--- src/rtl/grf_wb_arbiter_pkg.sv ---
// Shared widths, grant-source encoding and the buffered write-back entry type.
package grf_wb_arbiter_pkg;

    localparam int REG_W  = 5;
    localparam int DATA_W = 32;
    localparam int NREGS  = 32;

    // Which writer owns the GRF write port this cycle.
    typedef enum logic [1:0] {
        GNT_NONE = 2'd0,
        GNT_PIPE = 2'd1,
        GNT_MDU  = 2'd2
    } gnt_src_t;

    // One buffered MDU result: destination register and data.
    typedef struct packed {
        logic [REG_W-1:0]  a3;
        logic [DATA_W-1:0] wd;
    } wb_entry_t;

endpackage

--- src/rtl/grf_wb_arbiter_fifo.sv ---
// Circular buffer for MDU results; pointers carry one extra wrap bit so
// full and empty can be told apart without a separate count.
module wb_fifo
    import grf_wb_arbiter_pkg::*;
#(
    parameter int DEPTH = 2
) (
    input  logic      clk,
    input  logic      reset,
    input  logic      push,
    input  wb_entry_t push_data,
    input  logic      pop,
    output logic      full,
    output logic      empty,
    output wb_entry_t head
);

    localparam int AW = $clog2(DEPTH);

    logic [AW:0] wr_ptr;
    logic [AW:0] rd_ptr;
    wb_entry_t   mem [DEPTH];

    // Pointer advance; the caller never pushes when full nor pops when empty.
    always_ff @(posedge clk) begin
        if (!reset) begin
            wr_ptr <= '0;
            rd_ptr <= '0;
        end else begin
            if (push) wr_ptr <= wr_ptr + (AW+1)'(1);
            if (pop)  rd_ptr <= rd_ptr + (AW+1)'(1);
        end
    end

    // Entry storage; stale contents are harmless because the pointers reset.
    always_ff @(posedge clk) begin
        if (push) mem[wr_ptr[AW-1:0]] <= push_data;
    end

    assign empty = (wr_ptr == rd_ptr);
    assign full  = (wr_ptr[AW] != rd_ptr[AW]) && (wr_ptr[AW-1:0] == rd_ptr[AW-1:0]);
    assign head  = mem[rd_ptr[AW-1:0]];

endmodule

--- src/rtl/grf_wb_arbiter.sv ---
// Arbitrates the single GRF write port between the W stage and buffered MDU
// results, tracks registers with an MDU write in flight, and stalls D on hazards.
module grf_wb_arbiter
    import grf_wb_arbiter_pkg::*;
#(
    parameter int DEPTH      = 2,
    parameter int STARVE_MAX = 4
) (
    input  logic              clk,
    input  logic              reset,
    input  logic              W_RegWrite,
    input  logic [REG_W-1:0]  W_A3,
    input  logic [DATA_W-1:0] W_WD,
    input  logic              mdu_issue,
    input  logic [REG_W-1:0]  mdu_A3,
    input  logic              mdu_valid,
    output logic              mdu_ready,
    input  logic [REG_W-1:0]  mdu_res_A3,
    input  logic [DATA_W-1:0] mdu_res_WD,
    input  logic [REG_W-1:0]  D_rs,
    input  logic [REG_W-1:0]  D_rt,
    input  logic [REG_W-1:0]  D_A3,
    input  logic              D_RegWrite,
    output logic              D_stall,
    output logic              pipe_hold,
    output logic              G_we,
    output logic [REG_W-1:0]  G_A3,
    output logic [DATA_W-1:0] G_WD
);

    localparam int SW = $clog2(STARVE_MAX + 1);
    localparam int OW = $clog2(DEPTH + 1);
    localparam logic [SW-1:0] STARVE_LIM = SW'(STARVE_MAX);
    localparam logic [OW-1:0] OUT_LIM    = OW'(DEPTH);

    logic             full;
    logic             empty;
    logic             head_valid;
    logic             push;
    logic             pop;
    wb_entry_t        head;
    wb_entry_t        push_data;
    gnt_src_t         gnt;
    logic             issue_ok;
    logic             rs_hazard;
    logic             rt_hazard;
    logic             waw_hazard;
    logic             full_hazard;
    logic [SW-1:0]    starve_cnt;
    logic [OW-1:0]    outstanding;
    logic [NREGS-1:0] pending;
    logic [NREGS-1:0] pending_nxt;

    assign push_data  = '{a3: mdu_res_A3, wd: mdu_res_WD};
    assign mdu_ready  = ~full;
    assign push       = mdu_valid & ~full;
    assign head_valid = ~empty;
    assign pop        = (gnt == GNT_MDU);
    assign pipe_hold  = head_valid && (starve_cnt == STARVE_LIM);
    assign issue_ok   = mdu_issue & ~D_stall;

    wb_fifo #(.DEPTH(DEPTH)) u_fifo (
        .clk       (clk),
        .reset     (reset),
        .push      (push),
        .push_data (push_data),
        .pop       (pop),
        .full      (full),
        .empty     (empty),
        .head      (head)
    );

    // Write-port grant: a starved FIFO head wins, otherwise the pipeline has priority.
    always_comb begin
        gnt  = GNT_NONE;
        G_A3 = '0;
        G_WD = '0;
        if (pipe_hold)       gnt = GNT_MDU;
        else if (W_RegWrite) gnt = GNT_PIPE;
        else if (head_valid) gnt = GNT_MDU;
        case (gnt)
            GNT_PIPE: begin
                G_A3 = W_A3;
                G_WD = W_WD;
            end
            GNT_MDU: begin
                G_A3 = head.a3;
                G_WD = head.wd;
            end
            default: ;
        endcase
        G_we = (gnt != GNT_NONE) && (G_A3 != '0);
    end

    // D-stage hazards; a source being written by the head this cycle is bypassed in GRF.
    always_comb begin
        rs_hazard   = pending[D_rs] && !(pop && (head.a3 == D_rs));
        rt_hazard   = pending[D_rt] && !(pop && (head.a3 == D_rt));
        waw_hazard  = D_RegWrite && pending[D_A3];
        full_hazard = mdu_issue && (outstanding == OUT_LIM);
        D_stall     = rs_hazard | rt_hazard | waw_hazard | full_hazard | pipe_hold;
    end

    // Scoreboard update: a same-cycle set beats the clear, $0 is never pending.
    always_comb begin
        pending_nxt = pending;
        if (pop)      pending_nxt[head.a3] = 1'b0;
        if (issue_ok) pending_nxt[mdu_A3]  = 1'b1;
        pending_nxt[0] = 1'b0;
    end

    // Scoreboard register.
    always_ff @(posedge clk) begin
        if (!reset) pending <= '0;
        else        pending <= pending_nxt;
    end

    // Starvation counter for the FIFO head, saturating at the hold threshold.
    always_ff @(posedge clk) begin
        if (!reset) begin
            starve_cnt <= '0;
        end else if (!head_valid || pop) begin
            starve_cnt <= '0;
        end else if (starve_cnt != STARVE_LIM) begin
            starve_cnt <= starve_cnt + SW'(1);
        end
    end

    // Outstanding MDU writes: issued and not yet retired through the FIFO.
    always_ff @(posedge clk) begin
        if (!reset) begin
            outstanding <= '0;
        end else begin
            case ({issue_ok, pop})
                2'b10:   outstanding <= outstanding + OW'(1);
                2'b01:   outstanding <= outstanding - OW'(1);
                default: ;
            endcase
        end
    end

endmodule

--- config.mk ---
export PLATFORM = asap7
export DESIGN_NAME = grf_wb_arbiter
export DESIGN_NICKNAME = d
export VERILOG_FILES = /design/src/rtl/grf_wb_arbiter_pkg.sv /design/src/rtl/grf_wb_arbiter_fifo.sv /design/src/rtl/grf_wb_arbiter.sv
export SDC_FILE = /design/constraint.sdc
export NUM_CORES = 1
export LEC_CHECK = 0
export ABC_CLOCK_PERIOD_IN_PS = 275
export BUFFER_PORTS_ARGS = -buffer_cell BUFx3_ASAP7_75t_R
export CAP_MARGIN = 40
export CELL_PAD_IN_SITES_DETAIL_PLACEMENT = 2
export CELL_PAD_IN_SITES_GLOBAL_PLACEMENT = 2
export CORE_ASPECT_RATIO = 0.7
export CORE_MARGIN = 1.2
export CORE_UTILIZATION = 30
export CORNER = BC
export DETAILED_ROUTE_END_ITERATION = 10
export PLACE_DENSITY = 0.76
export SLEW_MARGIN = 30
export SYNTH_ARGS = -nofsm -noshare
export SYNTH_HDL_FRONTEND = slang
export SYNTH_SLANG_ARGS = --single-unit
--- constraint.sdc ---
# times in ps, capacitances in fF
create_clock -name clk -period 275 [get_ports clk]
set_clock_uncertainty 20 [all_clocks]
set_input_delay 41.25 -clock clk [delete_from_list [all_inputs] [get_ports clk]]
set_output_delay 41.25 -clock clk [all_outputs]
set_load 1 [all_outputs]
==> results.py, run 1 <==
metrics = {
    "critical_path": {
        "crit_required_ps": 214,
        "path_max_fanout": 4,
        "crit_type": "flip-flop to output pin",
        "cp-start-kind": "flip-flop",
        "crit_arrival_ps": 289,
        "cp-end-kind": "output pin",
    },
    "synth": {
        "syn_inst": 806,
        "synth_area_um2": 98.3,
        "syn_area_per_cell_um2": 0.122,
        "async_flop_share_pct": 0,
        "synth_cell_type_count": 31,
        "ys_seq_area_share_pct": 34.1,
        "ys_seq_elements": 115,
        "yosysWarnings": 1,
        "ys.flop_type": "DFFHQNx1",
        "synth_nets": 906,
    },
    "timing": {
        "fmax_mhz": 2850,
        "fin_ws_ps": -75.7,
        "finalHoldViolCount": 0,
        "period_share_pct": 128,
        "final-setup-viol-count": 72,
        "grt_setup_unrepaired": "yes",
        "worstMarginPinSlew_ps": 97.9,
        "min_period_ps": 351,
        "maxSlewHeadroom_pct": 69.4,
        "slew_viol_final": 0,
    },
    "layout": {
        "fin_cells": 1285,
        "drive_gt1_share_pct": 49.3,
        "fillCellCount": 2009,
        "diodes": 0,
        "mostFrequentLayoutCell": "BUFx3",
        "nNetsFinal": 1262,
        "area_delta_synth_final_pct": 42.2,
        "utilization_pct": 43.7,
        "final-seq-area_um2": 33.5,
        "final_cell_mix": "BUFx3, BUFx2, DFFHQNx1",
        "multiInputGateArea_um2": 58.1,
    },
    "floorplan": {
        "num_rows": 55,
        "die_y_um": 17.5,
        "placeableCoreArea_um2": 320,
        "die-area_um2": 422,
        "ios": 141,
        "start_util_pct": 30.7,
        "dieWidth_um": 24.0,
    },
    "global_route": {
        "gr-usage-m3_pct": 21.8,
        "top_usage_layer": "M2",
        "grt_use_total_pct": 10.5,
        "grtUsagem4_pct": 2.89,
        "use_m2_pct": 23.2,
        "grt_max_degree": 41,
        "grt_pass1_vias": 9437,
        "grt_first_pass_wirelength_mm": 5.51,
        "grt_overflow_total": 0,
    },
    "job": {
        "maxCapViolations": 0,
    },
    "place": {
        "io_buffers": 140,
        "dp_hpwl_mm": 2.30,
        "dp.cells": 1081,
        "gp_congestion": 0.566,
        "pre_cts_slack_ps": -26.0,
    },
    "clocking": {
        "cts_tree": "done",
        "clk_latency_ps": 63,
        "cts_inserted_buffers": 17,
        "cts_buffer_depth": 2,
        "cts.sinks": 115,
        "cts_root_buf": "BUFx8",
        "h-tree-depth": 4,
        "clk_pin_slew_ps": 11,
    },
    "run_status": {
        "violations": "setup timing",
        "status": "finished, violations left",
    },
    "drt": {
        "drc": 0,
        "initialDrtViolationCount": 151,
        "via_count": 9462,
        "drtPass1Iterations": 4,
        "routed_wl_mm": 3.72,
        "viasPerCell": 7.36,
        "ant_nets": 0,
        "wl_per_cell_um": 2.90,
    },
    "min_path": {
        "hp-class": "input pin to flip-flop",
    },
    "pwr": {
        "leakagePower_nw": 96.7,
        "p_per_area_mw_per_mm2": 25300,
        "ir_drop_uv": 11800,
    },
}
==> per-stage QoR <==
stage	hold slack [ps]	power [W]	TNS, ps	instance area [µm²]
finish	1.79	0.00353	-3277	140
global route	0.483	0.00361	-3635	140
CTS	0.0609	0.00348	-2732	139
detailed placement	26.6	0.00211	-785	117
global placement	25.0	0.00209	-733	117
floorplan	23.3	0.00184	-134	98.3
==> worst max-delay path, stage by stage (launching register included) <==
cell	delay [ps]
DFFHQNx2	50
BUFx3	21
AND2x2	16
AOI21x1	19
XNOR2x2	29
AO32x1	23
OA21x2	19
OA211x2	28
INVx1	7
BUFx3	13
==> what timing repair did <==
| action | 4_1_cts | 5_1_grt |
|---|---|---|
| hold buffers | 143 | 2 |
| resized for setup | 31 | 4 |
| endpoints found under the setup margin | 72 | 73 |
| cloned | 5 | 0 |
| setup buffers | 20 | 5 |
| pin swaps | 24 | 12 |
| endpoints found under the hold margin | 82 | 2 |
==> layout make-up <==
cell class,count,area share [%]
multi-input cells,586,41.6
repair buffers,398,24.7
flip-flops and latches,115,24.0
clock buffers,26,5.67
well taps,110,2.30
inverters,44,1.41
clock inverters,6,0.365
==> power breakdown <==
part	internal (W)	leakage, nW	switching (W)
combinational	0.000681	70.1	0.000587
sequential	0.000911	18.3	0.000149
clock	0.000841	8.33	0.000360
total	0.00243	96.7	0.00110
==> cell families after synthesis <==
logic type	share of synthesized area (%)
xor+xnor	2.80
flops	34.1
simple gates	26.9
buf+inv	7.36
compound gates	28.8
==> Yosys cell counts, types with 3 or more instances <==
master | number | share of area, %
DFFHQNx1 | 115 | 34
NAND2x1 | 106 | 9.4
AO21x1 | 98 | 8.7
NOR2x1 | 80 | 7.1
BUFx2 | 54 | 4.0
AO32x1 | 46 | 5.5
OA21x2 | 46 | 4.8
AND3x1 | 44 | 3.9
AND2x2 | 42 | 3.7
INVx1 | 42 | 1.9
AOI21x1 | 33 | 3.9
OA211x2 | 32 | 3.8
XNOR2x2 | 13 | 2.1
AND4x1 | 11 | 1.1
OR3x1 | 7 | 0.62
OAI21x1 | 5 | 0.59
BUFx6f | 4 | 0.59
AND2x4 | 3 | 0.45
BUFx3 | 3 | 0.27
OR4x1 | 3 | 0.31
==> flip-flops by register name, indices dropped and copies added (netlist names), named ones only <==
name,flops
outstanding,2
pending,31
starve_cnt,3
u_fifo.mem,74
u_fifo.rd_ptr,2
u_fifo.wr_ptr,2
==> final timing paths <==
path	slack, ps	cells after the start	from	endpoint
worst max-delay path	-76	9	flip-flop	D_stall
worst min-delay path	2	4	mdu_res_A3[2]	u_fifo.mem[0][34]
worst min register to register	27	2	u_fifo.mem[0][5]	u_fifo.mem[0][5]
worst max register to register	-40	12	flip-flop	pending[10]
==> layer usage <==
layer  up-vias  routed length [µm]
M1        3524                   -
M2        5347                1490
M3         457                1820
M4         134                 258
M5           0                 152
M6           0                   0
M7           -                   0
Power figures use the tool's default switching activity.
==> inputs of run 2 (changes only) <==
- BUFFER_PORTS_ARGS: -buffer_cell BUFx3_ASAP7_75t_R -> -buffer_cell BUFx2_ASAP7_75t_R
- GPL_TIMING_DRIVEN: unset -> 0
==> results.py, run 2 (synthesis results as in run 1) <==
metrics = {
    "run_status": {
        "status": "finished, violations left",
        "violations": "setup timing",
    },
    "drt": {
        "ant_nets": 0,
        "via_count": 8989,
        "routed_wl_mm": 3.51,
        "wl_m2_mm": 1.52,
        "wl_per_cell_um": 2.87,
        "m4_length_um": 259,
        "wl_m3_mm": 1.58,
        "top_layer": "M5",
        "viasPerCell": 7.34,
        "initialDrtViolationCount": 229,
        "drtPass1Iterations": 4,
        "drc": 0,
    },
    "floorplan": {
        "ios": 141,
        "num_rows": 55,
        "die-area_um2": 422,
        "placeableCoreArea_um2": 320,
        "die_y_um": 17.5,
        "dieWidth_um": 24.0,
        "start_util_pct": 30.7,
    },
    "global_route": {
        "grt_first_pass_wirelength_mm": 5.07,
        "grt_pass1_vias": 8697,
        "grt_max_degree": 17,
        "grt_overflow_total": 0,
        "grt_use_total_pct": 9.77,
    },
    "min_path": {
        "min_to": "outstanding[1]",
        "hp-class": "input pin to flip-flop",
        "hold_depth": 5,
        "worstHoldStart": "reset",
    },
    "timing": {
        "finalHoldViolCount": 0,
        "period_share_pct": 126,
        "worstMarginPinSlew_ps": 54.5,
        "slew_viol_final": 0,
        "fin_ws_ps": -71.0,
        "final-setup-viol-count": 72,
        "hold-worst-slack_ps": 1.72,
        "maxSlewHeadroom_pct": 83.0,
        "tns_ps": -3286,
        "fmax_mhz": 2890,
        "grt_setup_unrepaired": "yes",
        "min_period_ps": 346,
    },
    "job": {
        "maxCapViolations": 0,
    },
    "critical_path": {
        "cp-end-kind": "output pin",
        "rrSetupSlack_ps": -42,
        "cp_num_buf_inv": 3,
        "slowest_stage": "DFFHQNx1",
        "cp-start-kind": "flip-flop",
        "cp_slowest_stage_delay_ps": 46,
        "r2r_end": "pending[15]",
        "cp_cell_sequence": "BUFx6f > AND2x4 > AOI21x1 > XNOR2x2 > AND4x1 > AO32x1 > OA21x2 > OA211x2 > INVx2 > BUFx3",
        "crit_type": "flip-flop to output pin",
        "ff2ff_path_depth": 11,
        "crit_arrival_ps": 285,
        "path_max_fanout": 6,
        "cp_top_family": "compound AO/OA/AOI/OAI gates",
        "crit_required_ps": 214,
    },
    "place": {
        "gp_congestion": 0.561,
        "pre_cts_slack_ps": -44.1,
        "dp_hpwl_mm": 2.43,
        "io_buffers": 134,
    },
    "layout": {
        "utilization_pct": 41.3,
        "largest_reg_flops": 74,
        "diodes": 0,
        "drive_gt1_share_pct": 46.6,
        "fillCellCount": 2029,
        "area_delta_synth_final_pct": 34.4,
        "mostFrequentLayoutCell": "BUFx2",
        "final_cell_mix": "BUFx2, DFFHQNx1, NAND2x1",
        "nNetsFinal": 1201,
    },
    "clocking": {
        "cts_inserted_buffers": 17,
        "h-tree-depth": 4,
        "cts_root_buf": "BUFx8",
        "clk_pin_slew_ps": 9,
        "cts_tree": "done",
        "cts_buffer_depth": 2,
        "cts.sinks": 115,
        "clk_latency_ps": 61,
    },
    "pwr": {
        "leakagePower_nw": 87.3,
        "ir_drop_uv": 9600,
        "p_per_area_mw_per_mm2": 26300,
    },
}
[run 2: metal layers]
metal,GRT usage (%),up-vias
M1,-,3398
M2,23.7,4955
M3,18.1,496
M4,2.76,140
M5,3.23,0
M6,0,0
M7,0,-
[run 2: how the worst max path moves through the flow]
stage	slack (ps)	cells after the start	end
2_1_floorplan	-6	11	pending[11]
3_3_place_gp	-44	11	D_stall
3_5_place_dp	-44	11	D_stall
4_1_cts	-69	10	D_stall
5_1_grt	-79	10	D_stall
6_report	-71	10	D_stall
[run 2: what timing repair did]
| action | in CTS | in global routing |
|---|---|---|
| resized for setup | 33 | 14 |
| setup endpoints to repair | 72 | 81 |
| pin swaps | 20 | 7 |
| hold endpoints to repair | 84 | 3 |
| setup buffers | 25 | 9 |
| hold buffers | 107 | 3 |
| gates cloned | 3 | 0 |
[run 2: cell type report]
class                           count  area (µm²)  share of cell area [%]
Multi-Input combinational cell    583        57.5                    43.5
Sequential cell                   115        33.6                    25.4
Timing Repair Buffer              281        21.5                    16.3
Clock buffer                       28        8.50                    6.44
Buffer                             59        5.41                    4.10
Tap cell                          110        3.21                    2.43
Inverter                           44        1.98                    1.50
Clock inverter                      4       0.379                   0.287
[run 2: power by group]
group / total, W / switching [W] / internal (W)
combinational: 0.00117 / 0.000560 / 0.000607
clock: 0.00125 / 0.000353 / 0.000900
sequential: 0.00106 / 0.000148 / 0.000911
[run 2: worst register-to-register path: stages, from the launching register on]
cell,delay (ps)
DFFHQNx1,46
AND2x2,23
AOI21x1,15
BUFx3,21
XNOR2x2,23
AND4x1,22
AO32x1,26
OA211x2,27
AND2x4,22
BUFx6f,17
AND4x1,24
OA21x2,16
[run 2: per-stage QoR]
stage          instances  power, W  cell area (µm²)
6_report            1224   0.00348              132
5_1_grt             1224   0.00356              132
4_1_cts             1212   0.00343              131
3_5_place_dp        1050   0.00205              111
3_3_place_gp        1050   0.00204              111
2_1_floorplan        806   0.00184             98.3
==> inputs of run 3 (changes only) <==
- REMOVE_ABC_BUFFERS: unset -> 1
==> results.py, run 3 (synthesis results as in run 1) <==
metrics = {
    "run_status": {
        "status": "finished, violations left",
        "violations": "setup timing",
    },
    "pwr": {
        "ir_drop_uv": 8470,
        "p_per_area_mw_per_mm2": 25300,
        "leakagePower_nw": 88.3,
    },
    "clocking": {
        "cts_buffer_depth": 2,
        "cts.sinks": 115,
        "cts_inserted_buffers": 17,
        "cts_root_buf": "BUFx8",
        "cts_tree": "done",
        "clk_pin_slew_ps": 10,
        "h-tree-depth": 4,
        "clk_latency_ps": 60,
    },
    "drt": {
        "initialDrtViolationCount": 168,
        "wl_m3_mm": 1.47,
        "wl_m2_mm": 1.51,
        "m4_length_um": 270,
        "routed_wl_mm": 3.34,
        "wl_per_cell_um": 2.75,
        "via_count": 8902,
        "viasPerCell": 7.31,
        "ant_nets": 0,
        "drtPass1Iterations": 4,
        "drc": 0,
    },
    "min_path": {
        "hold_depth": 4,
        "min_to": "u_fifo.mem[1][36]",
        "worstHoldStart": "mdu_res_A3[4]",
        "hp-class": "input pin to flip-flop",
    },
    "layout": {
        "drive_gt1_share_pct": 46.3,
        "mostFrequentLayoutCell": "BUFx2",
        "area_delta_synth_final_pct": 34.4,
        "fillCellCount": 2020,
        "diodes": 0,
        "design_area_um2": 132,
        "final_cell_mix": "BUFx2, DFFHQNx1, NAND2x1",
        "largest_reg_flops": 74,
        "nNetsFinal": 1195,
    },
    "critical_path": {
        "cp-start-kind": "flip-flop",
        "cp_cell_sequence": "BUFx6f > BUFx6f > AND2x4 > AOI21x1 > BUFx3 > XNOR2x1 > AND4x1 > AO32x1 > OA211x2 > INVx2 > BUFx3",
        "cp_num_buf_inv": 5,
        "crit_arrival_ps": 293,
        "ff2ff_path_depth": 13,
        "r2r_end": "pending[11]",
        "cp_slowest_stage_delay_ps": 41,
        "crit_required_ps": 214,
        "cp-end-kind": "output pin",
        "slowest_stage": "DFFHQNx2",
        "crit_type": "flip-flop to output pin",
        "rrSetupSlack_ps": -66,
        "path_max_fanout": 6,
        "cp_top_family": "buffers and inverters",
    },
    "timing": {
        "min_period_ps": 354,
        "slew_viol_final": 0,
        "worstMarginPinSlew_ps": 136,
        "maxSlewHeadroom_pct": 57.5,
        "finalHoldViolCount": 0,
        "fin_ws_ps": -79.2,
        "fmax_mhz": 2820,
        "period_share_pct": 129,
        "final-setup-viol-count": 72,
        "grt_setup_unrepaired": "yes",
    },
    "global_route": {
        "grt_overflow_total": 0,
        "grt_first_pass_wirelength_mm": 4.71,
        "grt_use_total_pct": 8.98,
        "grt_max_degree": 51,
        "grt_pass1_vias": 8427,
    },
    "place": {
        "pre_cts_slack_ps": -115,
        "dpl_cell_area_um2": 109,
        "dp_hpwl_mm": 2.06,
        "io_buffers": 140,
        "gp_congestion": 0.553,
    },
    "floorplan": {
        "die_y_um": 17.5,
        "start_util_pct": 30.7,
        "die-area_um2": 422,
        "dieWidth_um": 24.0,
        "placeableCoreArea_um2": 320,
        "ios": 141,
        "num_rows": 55,
    },
    "job": {
        "maxCapViolations": 0,
    },
}
-- run 3: changes by cell type in the layout (fill, tap and decap cells not counted), moves of 4 or more --
| cell | delta |
|---|---|
| BUFx6f | -5 |
| BUFx3 | +24 |
| BUFx2 | -34 |
| AND2x4 | +5 |
| BUFx4f | -4 |
| BUFx24 | -4 |
-- run 3: timing repair --
action,4_1_cts,5_1_grt
gates cloned,3,7
hold buffers,136,0
pin swaps,28,39
endpoints found under the setup margin,72,85
gates resized for setup,55,12
hold endpoints to repair,82,0
setup buffers,25,19
-- run 3: worst max path at each step --
stage / slack [ps] / endpoint / depth (start not counted) / from
2_1_floorplan: -220 / pending[15] / 9 / flip-flop
5_1_grt: -86 / D_stall / 11 / flip-flop
4_1_cts: -80 / D_stall / 11 / flip-flop
3_5_place_dp: -115 / pending[11] / 9 / flip-flop
6_report: -79 / D_stall / 11 / flip-flop
3_3_place_gp: -334 / pending[27] / 9 / flip-flop
-- run 3: power breakdown --
| group | leakage [nW] | internal, W | switching [W] |
|---|---|---|---|
| clock network | 7.06 | 0.000709 | 0.000328 |
| registers | 18.3 | 0.000912 | 0.000140 |
| logic | 62.9 | 0.000675 | 0.000581 |
-- run 3: area by class of cell --
| cell class | count | area [µm²] | area share, % |
|---|---|---|---|
| Clock buffer | 25 | 6.78 | 5.13 |
| Clock inverter | 6 | 0.467 | 0.353 |
| Inverter | 44 | 2.26 | 1.71 |
| Multi-Input combinational cell | 590 | 58.9 | 44.6 |
| Sequential cell | 115 | 33.5 | 25.4 |
| Tap cell | 110 | 3.21 | 2.43 |
| Timing Repair Buffer | 325 | 26.8 | 20.3 |
| Timing Repair inverter | 2 | 0.146 | 0.110 |
-- run 3: layer usage --
metal	part of all wire, %	GRT usage, %
M2	45	21.5
M3	44	16.6
M4	8.1	3.64
M5	3.0	2.18
M6	0	0
M7	0	0
-- run 3: worst reg2reg max path, delay by kind of cell, from the launching register on --
| kind | cells | stage delay, ps |
|---|---|---|
| and+or+nand+nor | 4 | 93 |
| AOI/OAI and AO/OA | 4 | 87 |
| buffers and inverters | 4 | 71 |
| DFF | 1 | 41 |
| xor gates and xnor gates | 1 | 16 |
-- run 3: through the flow --
step	setup TNS [ps]	hold slack (ps)	power, W	std cells	utilization, %
2_1_floorplan	-17063	21.5	0.00182	742	-
3_3_place_gp	-28513	24.9	0.00205	992	33.3
3_5_place_dp	-4370	26.2	0.00204	1000	33.9
4_1_cts	-3339	0.00674	0.00330	1193	40.4
5_1_grt	-4147	1.33	0.00344	1217	41.3
6_report	-3752	2.60	0.00334	1217	41.3
